===== src/rtl/reset_release_sequencer.sv =====
// Releases per-subsystem resets one stage at a time once the upstream timer permits it.
// Each stage must report init-done within TIMEOUT ungated cycles before the next stage is released.
module reset_release_sequencer #(
  parameter int NUM_STAGES = 4,
  parameter int TIMEOUT    = 16,
  parameter int GAP        = 2,
  localparam int SW        = (NUM_STAGES > 1) ? $clog2(NUM_STAGES) : 1
) (
  input  logic                  clk,
  input  logic                  reset,
  input  logic                  release_reset_i,
  input  logic                  gate_clk_i,
  input  logic [NUM_STAGES-1:0] done_i,
  output logic [NUM_STAGES-1:0] subsys_rst_o,
  output logic                  clk_en_o,
  output logic                  seq_done_o,
  output logic                  timeout_err_o,
  output logic [SW-1:0]         err_stage_o
);

  localparam int TMAX = (TIMEOUT > GAP) ? TIMEOUT : GAP;
  localparam int TW   = $clog2(TMAX) + 1;

  localparam logic [TW-1:0] TMO_LAST   = TW'(TIMEOUT - 1);
  localparam logic [TW-1:0] GAP_LAST   = TW'(GAP - 1);
  localparam logic [SW-1:0] LAST_STAGE = SW'(NUM_STAGES - 1);

  typedef enum logic [2:0] {
    S_IDLE,
    S_WAIT_DONE,
    S_GAP,
    S_DONE,
    S_ERROR
  } state_e;

  state_e                  state_q, state_d;
  logic [SW-1:0]           stage_q, stage_d;
  logic [TW-1:0]           timer_q, timer_d;
  logic [NUM_STAGES-1:0]   subsys_rst_q, subsys_rst_d;
  logic                    clk_en_q, clk_en_d;
  logic                    seq_done_q, seq_done_d;
  logic                    timeout_err_q, timeout_err_d;
  logic [SW-1:0]           err_stage_q, err_stage_d;
  logic [SW-1:0]           stage_inc;

  assign stage_inc = stage_q + SW'(1);

  always_comb begin
    state_d       = state_q;
    stage_d       = stage_q;
    timer_d       = timer_q;
    subsys_rst_d  = subsys_rst_q;
    seq_done_d    = seq_done_q;
    timeout_err_d = timeout_err_q;
    err_stage_d   = err_stage_q;
    clk_en_d      = release_reset_i & ~gate_clk_i;

    // Losing release permission outside IDLE unwinds the whole sequence, including a latched error.
    if ((state_q != S_IDLE) && !release_reset_i) begin
      state_d       = S_IDLE;
      stage_d       = '0;
      timer_d       = '0;
      subsys_rst_d  = '1;
      seq_done_d    = 1'b0;
      timeout_err_d = 1'b0;
      err_stage_d   = '0;
    end else begin
      case (state_q)
        S_IDLE: begin
          if (release_reset_i && !gate_clk_i) begin
            state_d         = S_WAIT_DONE;
            stage_d         = '0;
            timer_d         = '0;
            subsys_rst_d    = '1;
            subsys_rst_d[0] = 1'b0;
          end
        end

        S_WAIT_DONE: begin
          if (!gate_clk_i) begin
            if (done_i[stage_q]) begin
              if (stage_q == LAST_STAGE) begin
                state_d      = S_DONE;
                subsys_rst_d = '0;
                seq_done_d   = 1'b1;
              end else begin
                state_d = S_GAP;
                timer_d = '0;
              end
            end else if (timer_q == TMO_LAST) begin
              state_d       = S_ERROR;
              subsys_rst_d  = '1;
              timeout_err_d = 1'b1;
              err_stage_d   = stage_q;
            end else begin
              timer_d = timer_q + TW'(1);
            end
          end
        end

        S_GAP: begin
          if (!gate_clk_i) begin
            if (timer_q == GAP_LAST) begin
              state_d                 = S_WAIT_DONE;
              stage_d                 = stage_inc;
              timer_d                 = '0;
              subsys_rst_d[stage_inc] = 1'b0;
            end else begin
              timer_d = timer_q + TW'(1);
            end
          end
        end

        S_DONE, S_ERROR: begin
        end

        default: begin
          state_d      = S_IDLE;
          stage_d      = '0;
          timer_d      = '0;
          subsys_rst_d = '1;
        end
      endcase
    end
  end

  always_ff @(posedge clk) begin
    if (reset) begin
      state_q       <= S_IDLE;
      stage_q       <= '0;
      timer_q       <= '0;
      subsys_rst_q  <= '1;
      clk_en_q      <= 1'b0;
      seq_done_q    <= 1'b0;
      timeout_err_q <= 1'b0;
      err_stage_q   <= '0;
    end else begin
      state_q       <= state_d;
      stage_q       <= stage_d;
      timer_q       <= timer_d;
      subsys_rst_q  <= subsys_rst_d;
      clk_en_q      <= clk_en_d;
      seq_done_q    <= seq_done_d;
      timeout_err_q <= timeout_err_d;
      err_stage_q   <= err_stage_d;
    end
  end

  assign subsys_rst_o  = subsys_rst_q;
  assign clk_en_o      = clk_en_q;
  assign seq_done_o    = seq_done_q;
  assign timeout_err_o = timeout_err_q;
  assign err_stage_o   = err_stage_q;

endmodule


===== config.mk =====
export PLATFORM = asap7
export DESIGN_NAME = reset_release_sequencer
export DESIGN_NICKNAME = d
export VERILOG_FILES = /design/src/rtl/reset_release_sequencer.sv
export SDC_FILE = /design/constraint.sdc
export NUM_CORES = 1
export LEC_CHECK = 0
export ABC_AREA = 1
export BUFFER_PORTS_ARGS = -buffer_cell BUFx2_ASAP7_75t_R
export CAP_MARGIN = 20
export CORE_UTILIZATION = 35
export CORNER = TC
export CTS_CLUSTER_DIAMETER = 25
export DETAILED_ROUTE_END_ITERATION = 8
export SLEW_MARGIN = 5
export SYNTH_ARGS = -nofsm -noshare
export SYNTH_HDL_FRONTEND = slang
export SYNTH_SLANG_ARGS = --single-unit

===== constraint.sdc =====
# times in ps, capacitances in fF
create_clock -name clk -period 630 [get_ports clk]
set_input_delay 126 -clock clk [delete_from_list [all_inputs] [get_ports clk]]
set_output_delay 126 -clock clk [all_outputs]
set_load 0.5 [all_outputs]

# --- Word level (Yosys, flattened, before mapping) ---
# Index checks and enable logic that the tools add are counted.
word_totals:
  inputBits: 8
  regBits: 19
  word_cells: 83
classes:
  bitwise_logic: 7
  reduce_logical: 16
  muxes: 32
  magnitude_cmp: 3
  n_eq_ne: 15
  addsub: 2
op_table:
  columns: ["op", "count"]
  rows:
  - ["$mux 5", 7]
  - ["$mux 4", 7]
  - ["$pmux 5 s4", 1]
  - ["$mux 3", 6]
  - ["$pmux 4 s4", 1]
  - ["$ne 3x3->1 const B", 4]
  - ["$pmux 3 s4", 1]
  - ["$reduce_and 4->1", 3]
  - ["$reduce_and 6->1", 2]
  - ["$ne 2x2->1 const B", 4]
  - ["$reduce_and 7->1", 1]
  - ["$eq 3x2->1 const B", 2]
  - ["$lt 2x3->1 const B", 2]
  - ["$mux 2", 3]
  - ["$pmux 2 s3", 1]
  - ["$add 5x1->5 const B", 1]
  - ["$eq 5x1->1 const B", 1]
  - ["$eq 5x4->1 const B", 1]
  - ["$and 4x4->4", 1]
  - ["$not 1->1", 4]
  - ["$not 4->4", 1]
  - ["$reduce_or 2->1", 2]
  - ["$eq 3x1->1 const B", 1]
  - ["$eq 3x3->1 const B", 1]
  - ["12 further kinds", 17]

# --- Longest topological paths before layout ---
# Gate-level depths: netlist of the first run.
depth:
  depth_word: 10
  depth_mapped: 10
  mapped_depth_nobuf: 10

# --- Worst setup path after synthesis of the first run ---
# Ideal clock, no wire load.
synth_timing:
  kind: "input -> register"
  start: "input gate_clk_i"
  end: "register timer_q[0]"
  setup_ps: 20.2
  required_ps: 609.8
  stages: 8
  arrival_time_ps: 275.4
  setup_slack_ps: 334.3
  path_cell_list: "INVx1 > NAND3x1 > AOI21x1 > NAND2x2 > NOR2x2 > NAND2x2 > AND2x2 > NOR2x2"
synth_via:
  elab_chain_cells: 4
synth_lines:
  columns: ["item", "line", "source"]
  rows:
  - ["start, declared", "12", "input logic gate_clk_i,"]
  - ["$logic_not 1->1", null, null]
  - ["$logic_and 1x1->1", "70", "if (release_reset_i && !gate_clk_i) begin"]
  - ["$ne 2x2->1 (no source line)", null, null]
  - ["$reduce_and 6->1 (no source line) *", null, null]
  - ["end signal, assigned", "140", "timer_q <= timer_d;"]
  - ["end, declared", "38", "logic [TW-1:0] timer_q, timer_d;"]
# Every way passes the cells marked *; elsewhere a longest branch is shown, timed or not.
# A chain may end at the register's enable or synchronous reset.

# --- Worst setup path after layout of the first run ---
layout_timing:
  start: "register state_q[2]"
  end: "register subsys_rst_q[2], in the netlist subsys_rst_o[2]"
layout_via:
  elab_chain_cells: 4
layout_lines:
  columns: ["item", "line", "source"]
  rows:
  - ["start, declared", "36", "state_e state_q, state_d;"]
  - ["start signal, assigned", "138", "state_q <= state_d;"]
  - ["$eq 3x2->1 or $eq 3x3->1 (tied branches)", "68", "case (state_q)"]
  - ["$reduce_or 2->1", null, null]
  - ["$not 1->1 (no source line)", null, null]
  - ["$reduce_and 7->1 (no source line)", null, null]
  - ["end signal, assigned", "141", "subsys_rst_q <= subsys_rst_d;"]
  - ["end, declared", "39", "logic [NUM_STAGES-1:0] subsys_rst_q, subsys_rst_d;"]
# Several ways; a longest one is shown, not always the timed one.

==> results.md, run 1 <==
* Outcome: complete, no violations
* Core Area at 62.2 sq um
* Worst Max-Slew Pin Slew at approximately 130 ps
* Setup TNS Final at 0 ps
* Reg clk slew, reported paths at 37 ps
* Wire length on M4 at 20 um
* Max-cap violations at 0
* Synth top area share at 24.8%
* Cts repair resizes at 0
* Initial Util at 35.9%
* Mapped Nets at between 150 and 200
* VDD IR max at 1.38 mV
* Root buf cell: BUFx2
* Final worst path period share at 52.7%
* Dpl cells at approximately 250
* Largest family of logic cells by synthesized area: simple AND/OR/NAND/NOR gates
* Max Slew Vio Count at 0
* DIE AREA at 99.8 sq um
* Worst setup EP type: flip-flop
* Worst min path class: flip-flop to flip-flop
* # hold bufs at CTS at 0
* M2 wire length at between 100 and 150 um
* Non-filler cells, final at ~260
* Pwr Density at 8840 mW/mm^2
* Data arrival, critical path at 366 ps
* Biggest area consumer among synthesized cells: DFFHQNx1
* Total track usage at 4.52%
* Clock power frac at roughly a tenth
* NumNets Final at roughly 210
* Yosys warns at 1
* LEAKAGE at 20.5 nW
* Hold Path Depth at 3
* Mapped Area at 22.3 sq um
* Share of layout cells above drive strength 1 at between 30% and 40%
* Sequential share of the synthesized area at 24.8%
* Routed len/inst at around 1.3 um
* Vias per inst at around 5.3
* Synth top area cells: DFFHQNx1 25%, NAND2x1 11%, AOI21x1 9.4%
* Crit path time final at approximately 330 ps
* Worst-path cell chain: NAND2x2 -> NOR2x1 -> OA21x2 -> INVx1 -> AOI21x1 -> NAND2x1
* Adder-cell share of the synthesized area at 0%
* CTS H-Tree Depth at 1
* Synth Register Bits at 19
* Die H at 9.99 um
* ANT nets after route at 0
* Hold Violations, Final at 0
* Comb pwr share at 57.4%
* Post-synthesis simple-gate area fraction at between 30% and 40%
* Top-count cell post-synth: NAND2x1
* Worst slew margin at between 50% and 60%
* Sequential share of power at 31.9%
* Rows at 29
* Total CTS buffers at 3
* Hpwl dp at 287 um
* Crit-path max cell delay at 104 ps
* Worst Path Max Fanout at 12
* Worst r2r path cells at 6
* Worst skew pair latency at 47 ps
* Clk sinks at 19
* Async S/R FF share, synth at 0%
* Setup violations, final at 0
* Synth unique cells at 26
* Chip width at approximately 10 um
* WS Path Type: flip-flop to flip-flop
* Post-synthesis xor/xnor area fraction at 2.15%
* Pre-Repair DR Iteration Count at 2
* Cell count after synthesis at around 180
* Routed wire length at roughly 340 um
* Vias after detailed routing at ~1400
* Most common flop cell mapped by yosys: DFFHQNx1
* IO buf count at 16
* Io pins at 17
* Number of global-route vias before repair at 1297
* Fmax at 3010 MHz
* Area growth syn-to-layout at 9.98%
* Critical-path top delay cell: DFFHQNx1
* Largest net degree at the start of global routing at 13
* CTS tree: done
* Synthesized area per cell at about 0.12 sq um
* Clock Skews at 4.59 ps
* Diodes inserted at 0
* Clock Path Buffers at 2
* First-pass GRT wire length at 576 um
* DRT iter0 DRCs at 27
* Remaining Overflow, GRT at 0
* Compound-gate portion of the synthesized area at 23.6%
* Startpoint types: flip-flop
* Synth top cells by count: 29 x NAND2x1, 24 x INVx1, 19 x DFFHQNx1
* DRC Markers at 0
* Critical Path RT at 664 ps
* Sw Ratio at between 40% and 50%
* Psw at 0.000108 W
* Final GP Congestion at 0.506
* Post-CTS Setup Repair Bufs at 0
* Top Layer Used: M5
* DR WL M3 at about 170 um
* Pint at 0.000109 W
* Unrepaired setup endpoints after global routing: false
[layer usage]
layer	track usage, %	vias up
M7	0	-
M6	0	0
M5	0.771	0
M4	1.85	11
M3	8.84	44
M2	10.4	702
M1	-	599
[per-stage QoR]
stage / worst slack, ps / hold WS, ps / cell area [sq um] / power [W] / util [%]
finish: 298 / 58.2 / 24.6 / 0.000217 / 39.5
global route: 282 / 61.2 / 24.6 / 0.000226 / 39.5
CTS: 298 / 58.7 / 24.6 / 0.000219 / 39.5
detailed placement: 283 / 60.3 / 24.1 / 0.000197 / 38.8
global placement: 283 / 60.4 / 24.1 / 0.000198 / 38.8
floorplan: 334 / 59.6 / 22.3 / 0.000194 / -
[registers in the layout, summed over array words and instances, names as in the netlist]
| signal | flops |
|---|---|
| stage_q | 2 |
| timer_q | 5 |
| subsys_rst_o | 4 |
| timeout_err_o | 1 |
| clk_en_o | 1 |
| state_q | 3 |
| seq_done_o | 1 |
| err_stage_o | 2 |
[final timing paths]
path	start	end	slack, ps
min reg2reg	subsys_rst_o[2]	subsys_rst_o[2]	58
min	subsys_rst_o[2]	subsys_rst_o[2]	58
max	state_q[2]	subsys_rst_o[2]	298
max reg2reg	state_q[2]	subsys_rst_o[2]	298
[cell families (layout without fill, tap and decap cells)]
logic type / after synthesis / in the layout
and+or+nand+nor: 76 / 76
buffers and inverters: 38 / 52
AOI/OAI and AO/OA: 48 / 48
xor gates and xnor gates: 3 / 3
DFF: 19 / 19
[power by group through the flow]
stage	Combinational, W	Clock [W]	Sequential (W)
4_1_cts	0.000126	0.0000237	0.0000694
2_1_floorplan	0.000135	0	0.0000590
3_5_place_dp	0.000126	0	0.0000713
5_1_grt	0.000131	0.0000244	0.0000704
6_report	0.000125	0.0000233	0.0000693
3_3_place_gp	0.000126	0	0.0000714
[worst max-delay path: cells and delay by family, from the launching register on]
kind,cells,cell delay (ps)
DFF,1,104
AOI/OAI and AO/OA,2,74
buffers and inverters,1,65
and+or+nand+nor,3,72
[placed cells by master (no fill, tap or decap)]
cell type	Yosys	routed
INVx2	4	4
NOR3x1	2	2
OAI21x1	14	14
BUFx2	0	19
AOI21x1	18	18
NOR2x2	8	8
NAND3x2	1	1
AND3x1	2	2
INVx1	24	24
NOR3x2	1	1
OA21x2	8	8
NAND2x2	5	5
NAND3x1	5	5
INVx3	1	1
XOR2x2	3	3
AO21x1	7	7
INVx4	2	2
INVx8	1	1
NOR2x1	16	16
AND2x2	7	7
DFFHQNx1	19	19
NAND2x1	29	29
BUFx10	0	1
AO21x2	1	1
[cell type report]
cell class / count / area (sq um)
clock buffer: 4 / 0.423
fill: 330 / 37.6
inverter: 32 / 1.68
multi-input combinational: 127 / 14.1
sequential: 19 / 5.54
tap: 58 / 1.69
timing repair buffer: 16 / 1.17
Note: power is estimated with default switching activity, not from simulation.
==> run 2, diff against run 1 <==
==> constraint.sdc (replaced) <==
# times in ps, capacitances in fF
create_clock -name clk -period 340 [get_ports clk]
set_input_delay 68 -clock clk [delete_from_list [all_inputs] [get_ports clk]]
set_output_delay 68 -clock clk [all_outputs]
set_load 0.5 [all_outputs]
==> run 2 against run 1 <==
  * Via count rose by 1.5%
  * Clock skew fell by 0.85 ps
  * Combinational power rose by 96%
  * Cell area increased by 0.89%
  * Setup slack lost 270 ps
  * First-iteration DRC count fell by 44%
  * Sequential power increased by 75%
  * Worst hold slack worse by 20 ps
  * Utilization is 0.35 points higher
==> results.md, run 2 (synthesis results as in run 1) <==
* R2R Setup Slk at 32 ps (was 298 ps)
* Worst slew margin at 66.0% (was 58.5%)
* CTS H-Tree Depth at 1 (unchanged)
* Setup violations, final at 0 (unchanged)
* Clock Path Buffers at 2 (unchanged)
* Reg clk slew, reported paths at 35 ps (was 37 ps)
* Top reg by flops: timer_q (unchanged)
* RR Startpoint: state_q[0] (was state_q[2])
* Worst r2r path cells at 8 (was 6)
* Worst hold slack at 38.0 ps (was 58.2 ps)
* Crit path time final at 308 ps (was 332 ps)
* Worst Max-Slew Pin Slew at 109 ps (was 133 ps)
* Setup TNS Final at 0 ps (unchanged)
* Design Area, Final at 24.8 sq um (was 24.6 sq um)
* Critical Path RT at 375 ps (was 664 ps)
* Pwr Density at 16100 mW/mm^2 (was 8840 mW/mm^2)
* ANT nets after route at 0 (unchanged)
* Remaining Overflow, GRT at 0 (unchanged)
* CP most frequent cell: NOR2x2
* Post-CTS Setup Repair Bufs at 0 (unchanged)
* Diodes inserted at 0 (unchanged)
* Vias per inst at 5.30 (about the same)
* Routed len/inst at 1.37 um (was 1.33 um)
* LEAKAGE at 20.9 nW (was 20.5 nW)
* Startpoint types: flip-flop (unchanged)
* Max-cap violations at 0 (unchanged)
* Core Area at 62.2 sq um (unchanged)
* Hold Path Depth at 3 (unchanged)
* Most frequent cells in the layout: 29 x NAND2x1, 24 x INVx1, 20 x BUFx2, 19 x DFFHQNx1, 18 x AOI21x1 (was 29 x NAND2x1, 24 x INVx1, 19 x DFFHQNx1, 19 x BUFx2, 18 x AOI21x1)
* Cts repair resizes at 0 (unchanged)
* Initial Util at 35.9% (unchanged)
* First-pass GRT wire length at 628 um (was 576 um)
* Data arrival, critical path at 343 ps (was 366 ps)
* Worst skew pair latency at 46 ps (was 47 ps)
* Vias after detailed routing at 1377 (was 1356)
* WS Path Type: flip-flop to flip-flop (unchanged)
* Share of layout cells above drive strength 1 at 32.7% (was 31.3%)
* Critical-path top delay cell: DFFHQNx1 (unchanged)
* Routed wire length at 357 um (was 340 um)
* Unrepaired setup endpoints after global routing: false (unchanged)
* CTS tree: done (unchanged)
* Area growth syn-to-layout at 11.0% (was 9.98%)
* Reg-to-Reg End: timer_q[1] (was subsys_rst_o[2])
* Largest net degree at the start of global routing at 11 (was 13)
* Commonest non-fill, non-tap cell in the layout: NAND2x1 (unchanged)
* Layout Utilization at 39.9% (was 39.5%)
* Io pins at 17 (unchanged)
* DRC Markers at 0 (unchanged)
* DIE AREA at 99.8 sq um (unchanged)
* NumNets Final at 211 (was 207)
* Worst min path class: primary input to flip-flop (was flip-flop to flip-flop)
* Die H at 9.99 um (unchanged)
* Worst Path Max Fanout at 7 (was 12)
* Total CTS buffers at 3 (unchanged)
* Worst hold endpoint: clk_en_o (was subsys_rst_o[2])
* Chip width at 9.99 um (unchanged)
* Fmax at 3250 MHz (was 3010 MHz)
* DRT iter0 DRCs at 15 (was 27)
* Hold Violations, Final at 0 (unchanged)
* VDD IR max at 2.54 mV (was 1.38 mV)
* # hold bufs at CTS at 0 (unchanged)
* Worst setup EP type: flip-flop (unchanged)
* Dpl cell area at 24.5 sq um (was 24.1 sq um)
* Worst-path cell chain: NAND2x1 -> NOR2x2 -> OAI21x1 -> NAND2x2 -> NOR2x2 -> NAND2x2 -> AND2x2 -> NOR2x2 (was NAND2x2 -> NOR2x1 -> OA21x2 -> INVx1 -> AOI21x1 -> NAND2x1)
* Outcome: complete, no violations (unchanged)
* Clk sinks at 19 (unchanged)
* Clock Skews at 3.75 ps (was 4.59 ps)
* Hpwl dp at 298 um (was 287 um)
* Crit-path max cell delay at 97 ps (was 104 ps)
* Min-Delay Startpoint: reset (was subsys_rst_o[2])
* Rows at 29 (unchanged)
* Number of global-route vias before repair at 1434 (was 1297)
* Max FFs per register at 5 (unchanged)
* Pre-Repair DR Iteration Count at 2 (unchanged)
* Max Slew Vio Count at 0 (unchanged)
* Fill cell count at 330 (unchanged)
* Final worst path period share at 90.6% (was 52.7%)
* Total track usage at 4.84% (was 4.52%)
* Final GP Congestion at 0.536 (was 0.506)
* Root buf cell: BUFx2 (unchanged)
* IO buf count at 16 (unchanged)
==> run 2: changes by cell type in the layout (fill, tap and decap cells not counted) <==
cell | previous run | this run
BUFx10 | 1 | 0
BUFx2 | 19 | 20
BUFx3 | 0 | 4
==> run 2: cell type report <==
type / count / area (sq um) / area share, %
Multi-Input combinational cell: 127 / 14.1 / 56.8
Sequential cell: 19 / 5.54 / 22.4
Tap cell: 58 / 1.69 / 6.82
Inverter: 32 / 1.68 / 6.76
Timing Repair Buffer: 20 / 1.52 / 6.12
Clock buffer: 4 / 0.292 / 1.18
==> run 2: per-stage QoR <==
| stage | worst slack [ps] | std cells | power [W] |
|---|---|---|---|
| after global placement | 37.0 | 256 | 0.000371 |
| after detailed placement | 34.7 | 256 | 0.000371 |
| final | 31.9 | 260 | 0.000399 |
| after floorplan | 74.8 | 184 | 0.000360 |
| after CTS | 32.5 | 260 | 0.000403 |
| after global routing | 21.5 | 260 | 0.000417 |
==> run 2: worst max-delay path by stage <==
stage               start    endpoint  slack [ps]
5_1_grt        state_q[0]  timer_q[2]          22
3_3_place_gp   state_q[0]  timer_q[0]          37
4_1_cts        state_q[0]  timer_q[0]          33
6_report       state_q[0]  timer_q[1]          32
2_1_floorplan  timer_q[0]  timer_q[0]          75
3_5_place_dp   state_q[0]  timer_q[0]          35
==> run 2: power by group <==
group	internal (W)	total, W	leakage, nW	switching, W
Sequential	0.0000961	0.000121	4.19	0.0000246
Clock	0.0000120	0.0000335	0.273	0.0000215
Combinational	0.0000893	0.000245	16.5	0.000156
Total	0.000197	0.000399	20.9	0.000202
==> run 2: layer usage <==
| metal | up-vias | wire length, um | track usage [%] |
|---|---|---|---|
| M2 | 723 | 154 | 11.1 |
| M1 | 606 | - | - |
| M6 | 0 | 0 | 0 |
| M4 | 12 | 19 | 1.36 |
| M5 | 0 | 7 | 1.16 |
| M3 | 36 | 176 | 9.79 |
| M7 | - | 0 | 0 |
==> run 2: critical path, delay by kind of cell (launching register included) <==
kind	cells	cell delay (ps)
and+or+nand+nor	7	170
AOI/OAI and AO/OA	1	27
DFF	1	97
==> run 3, diff against run 2 <==
--- a/config.mk
+++ b/config.mk
@@ -5,12 +5,12 @@
 export SDC_FILE = /design/constraint.sdc
 export NUM_CORES = 1
 export LEC_CHECK = 0
-export ABC_AREA = 1
 export BUFFER_PORTS_ARGS = -buffer_cell BUFx2_ASAP7_75t_R
 export CAP_MARGIN = 20
 export CORE_UTILIZATION = 35
 export CORNER = TC
 export CTS_CLUSTER_DIAMETER = 25
+export CTS_CLUSTER_SIZE = 12
 export DETAILED_ROUTE_END_ITERATION = 8
 export SLEW_MARGIN = 5
 export SYNTH_ARGS = -nofsm -noshare
==> constraint.sdc (replaced) <==
# times in ps, capacitances in fF
create_clock -name clk -period 350 [get_ports clk]
set_input_delay 70 -clock clk [delete_from_list [all_inputs] [get_ports clk]]
set_output_delay 70 -clock clk [all_outputs]
set_load 0.5 [all_outputs]
==> run 3 against run 2 <==
  * Synthesized area fell by 26%
  * Non-clock buffer count fell by 2
  * Largest power group is now sequential cells
  * Setup slack improved by 7.1 ps
  * Combinational power fell by 77%
  * First-iteration DRC count rose by 87%
  * Largest cell class unchanged
  * Die area fell by 21%
  * Critical path type unchanged
  * Global-route usage fell by 0.23 points
==> results.md, run 3 <==
* DR WL M3 at 130 um (was 176 um)
* Area growth syn-to-layout at 14.3% (was 11.0%)
* Dpl cells at 202 (was 256)
* Fmax at 3220 MHz (was 3250 MHz)
* WS Path Type: flip-flop to flip-flop (unchanged)
* LEAKAGE at 16.5 nW (was 20.9 nW)
* Pre-Repair DR Iteration Count at 3 (was 2)
* Cell count after synthesis at 141 (was 184)
* Critical Path RT at 390 ps (was 375 ps)
* Root buf cell: BUFx2 (unchanged)
* Unrepaired setup endpoints after global routing: false (unchanged)
* First-pass GRT wire length at 472 um (was 628 um)
* Setup violations, final at 0 (unchanged)
* Synth top cells by count: 23 x INVx1, 19 x DFFHQNx1, 13 x NAND2x1 (was 29 x NAND2x1, 24 x INVx1, 19 x DFFHQNx1)
* DIE AREA at 78.8 sq um (was 99.8 sq um)
* Chip width at 8.88 um (was 9.99 um)
* Worst hold slack at 42.6 ps (was 38.0 ps)
* Vias per inst at 5.99 (was 5.30)
* Worst setup EP type: flip-flop (unchanged)
* Outcome: complete, no violations (unchanged)
* Share of layout cells above drive strength 1 at 34.0% (was 32.7%)
* Synth top area cells: DFFHQNx1 33%, NAND2x1 6.9%, OA21x2 6.2% (was DFFHQNx1 25%, NAND2x1 11%, AOI21x1 9.4%)
* # hold bufs at CTS at 0 (unchanged)
* Mapped Area at 16.6 sq um (was 22.3 sq um)
* Pwr Density at 9280 mW/mm^2 (was 16100 mW/mm^2)
* Worst r2r path cells at 6 (was 8)
* Hold Path Depth at 2 (was 3)
* Final GP Congestion at 0.500 (was 0.536)
* Number of global-route vias before repair at 1157 (was 1434)
* Routed wire length at 283 um (was 357 um)
* Reg clk slew, reported paths at 37 ps (was 35 ps)
* Rows at 25 (was 29)
* Mapped Nets at 149 (was 192)
* DRC Markers at 0 (unchanged)
* Async S/R FF share, synth at 0% (unchanged)
* Hold Violations, Final at 0 (unchanged)
* Largest net degree at the start of global routing at 19 (was 11)
* Max-cap violations at 0 (unchanged)
* Total track usage at 4.62% (was 4.84%)
* Most frequent cells in the layout: 23 x INVx1, 19 x DFFHQNx1, 19 x BUFx2, 13 x NAND2x1, 10 x OA21x2 (was 29 x NAND2x1, 24 x INVx1, 20 x BUFx2, 19 x DFFHQNx1, 18 x AOI21x1)
* CTS H-Tree Depth at 1 (unchanged)
* Worst Path Max Fanout at 11 (was 7)
* ANT nets after route at 0 (unchanged)
* Top Layer Used: M5 (unchanged)
* VDD IR max at 1.89 mV (was 2.54 mV)
* Core Area at 45.9 sq um (was 62.2 sq um)
* Synth top area share at 33.5% (was 24.8%)
* Top reg by flops: timer_q (unchanged)
* Clk sinks at 19 (unchanged)
* Max FFs per register at 5 (unchanged)
* Yosys warns at 1 (unchanged)
* Top-count cell post-synth: INVx1 (was NAND2x1)
* Die H at 8.88 um (was 9.99 um)
* Diodes inserted at 0 (unchanged)
* Setup TNS Final at 0 ps (unchanged)
* DRT iter0 DRCs at 28 (was 15)
* Cts repair resizes at 0 (unchanged)
* Non-filler cells, final at 206 (was 260)
* Crit path time final at 311 ps (was 308 ps)
* Worst slew margin at 70.9% (was 66.0%)
* NumNets Final at 165 (was 211)
* Post-CTS Setup Repair Bufs at 0 (unchanged)
* Remaining Overflow, GRT at 0 (unchanged)
* Final worst path period share at 88.9% (was 90.6%)
* Initial Util at 36.1% (was 35.9%)
* Commonest non-fill, non-tap cell in the layout: INVx1 (was NAND2x1)
* Biggest area consumer among synthesized cells: DFFHQNx1 (unchanged)
* Synth unique cells at 29 (was 26)
* Synthesized area per cell at 0.117 sq um (was 0.121 sq um)
* Wire length on M4 at 27 um (was 19 um)
* Sequential share of the synthesized area at 33.5% (was 24.8%)
* Most common flop cell mapped by yosys: DFFHQNx1 (unchanged)
* Worst min path class: primary input to flip-flop (unchanged)
* Synth Register Bits at 19 (unchanged)
* Vias after detailed routing at 1234 (was 1377)
* CTS tree: done (unchanged)
* Startpoint types: flip-flop (unchanged)
* Worst Max-Slew Pin Slew at 93.1 ps (was 109 ps)
* Data arrival, critical path at 351 ps (was 343 ps)
* IO buf count at 16 (unchanged)
* Max Slew Vio Count at 0 (unchanged)
* Layout Utilization at 41.2% (was 39.9%)
* Io pins at 17 (unchanged)
* Routed len/inst at 1.37 um (about the same)
* Worst skew pair latency at 47 ps (was 46 ps)
* M2 wire length at 118 um (was 154 um)
* Clock Skews at 5.47 ps (was 3.75 ps)
* Overall Power at 0.000176 W (was 0.000399 W)
* Hpwl dp at 223 um (was 298 um)
* Total CTS buffers at 3 (unchanged)
* Clock Path Buffers at 2 (unchanged)
[run 3: cell count changes in the layout (fill, tap and decap cells not counted), sizes merged, moves of 3 or more]
cell / delta
NOR2: -15
AOI21: -16
AND2: -3
AND3: +4
OA211: +7
NAND3: -5
INV: -8
OR2: +3
OR3: +7
OAI21: -10
AO32: +6
NAND2: -21
XOR2: -3
[run 3: critical path, cell delays in order, from the launching register on]
cell and delay, ps:
DFFHQNx1 83, INVx2 23, OA211x2 46, OA21x2 29, AO221x1 63, OAI21x1 34
AO21x2 24
[run 3: path summary, 6_finish.rpt]
| path | end | startpoint | slack, ps |
|---|---|---|---|
| max | subsys_rst_o[1] | stage_q[0] | 39 |
| min | clk_en_o | release_reset_i | 43 |
| max reg2reg | subsys_rst_o[1] | stage_q[0] | 39 |
| min reg2reg | timeout_err_o | timeout_err_o | 52 |
[run 3: logic make-up after synthesis]
kind of cell | Yosys count | share of synthesized area [%]
flops | 19 | 33.5
buf+inv | 31 | 11.6
simple gates | 51 | 29.0
compound gates | 40 | 26.0
[run 3: cell type report]
class	count	area, sq um
fill	252	27.0
multi-input combinational	91	9.10
sequential	19	5.54
tap	50	1.46
timing repair buffer	18	1.34
inverter	24	1.06
clock buffer	4	0.423
[run 3: metal layers]
layer  GRT usage, %  up-vias
M6                0        0
M2             10.8      650
M5             1.16        0
M3             8.78       58
M4             1.74       12
M1                -      514
M7                0        -
[run 3: per-stage QoR]
stage                     area [sq um]  worst slack, ps
final                             18.9             39.0
after global placement            18.5             43.0
after detailed placement          18.5             36.2
after CTS                         18.9             38.1
after global routing              18.9             29.7
after floorplan                   16.6             71.7
[run 3: where the power goes]
part	switching [W]	leakage [nW]	internal [W]
clock	0.0000209	0.512	0.0000208
combinational	0.0000301	11.8	0.0000258
sequential	0.00000521	4.17	0.0000727
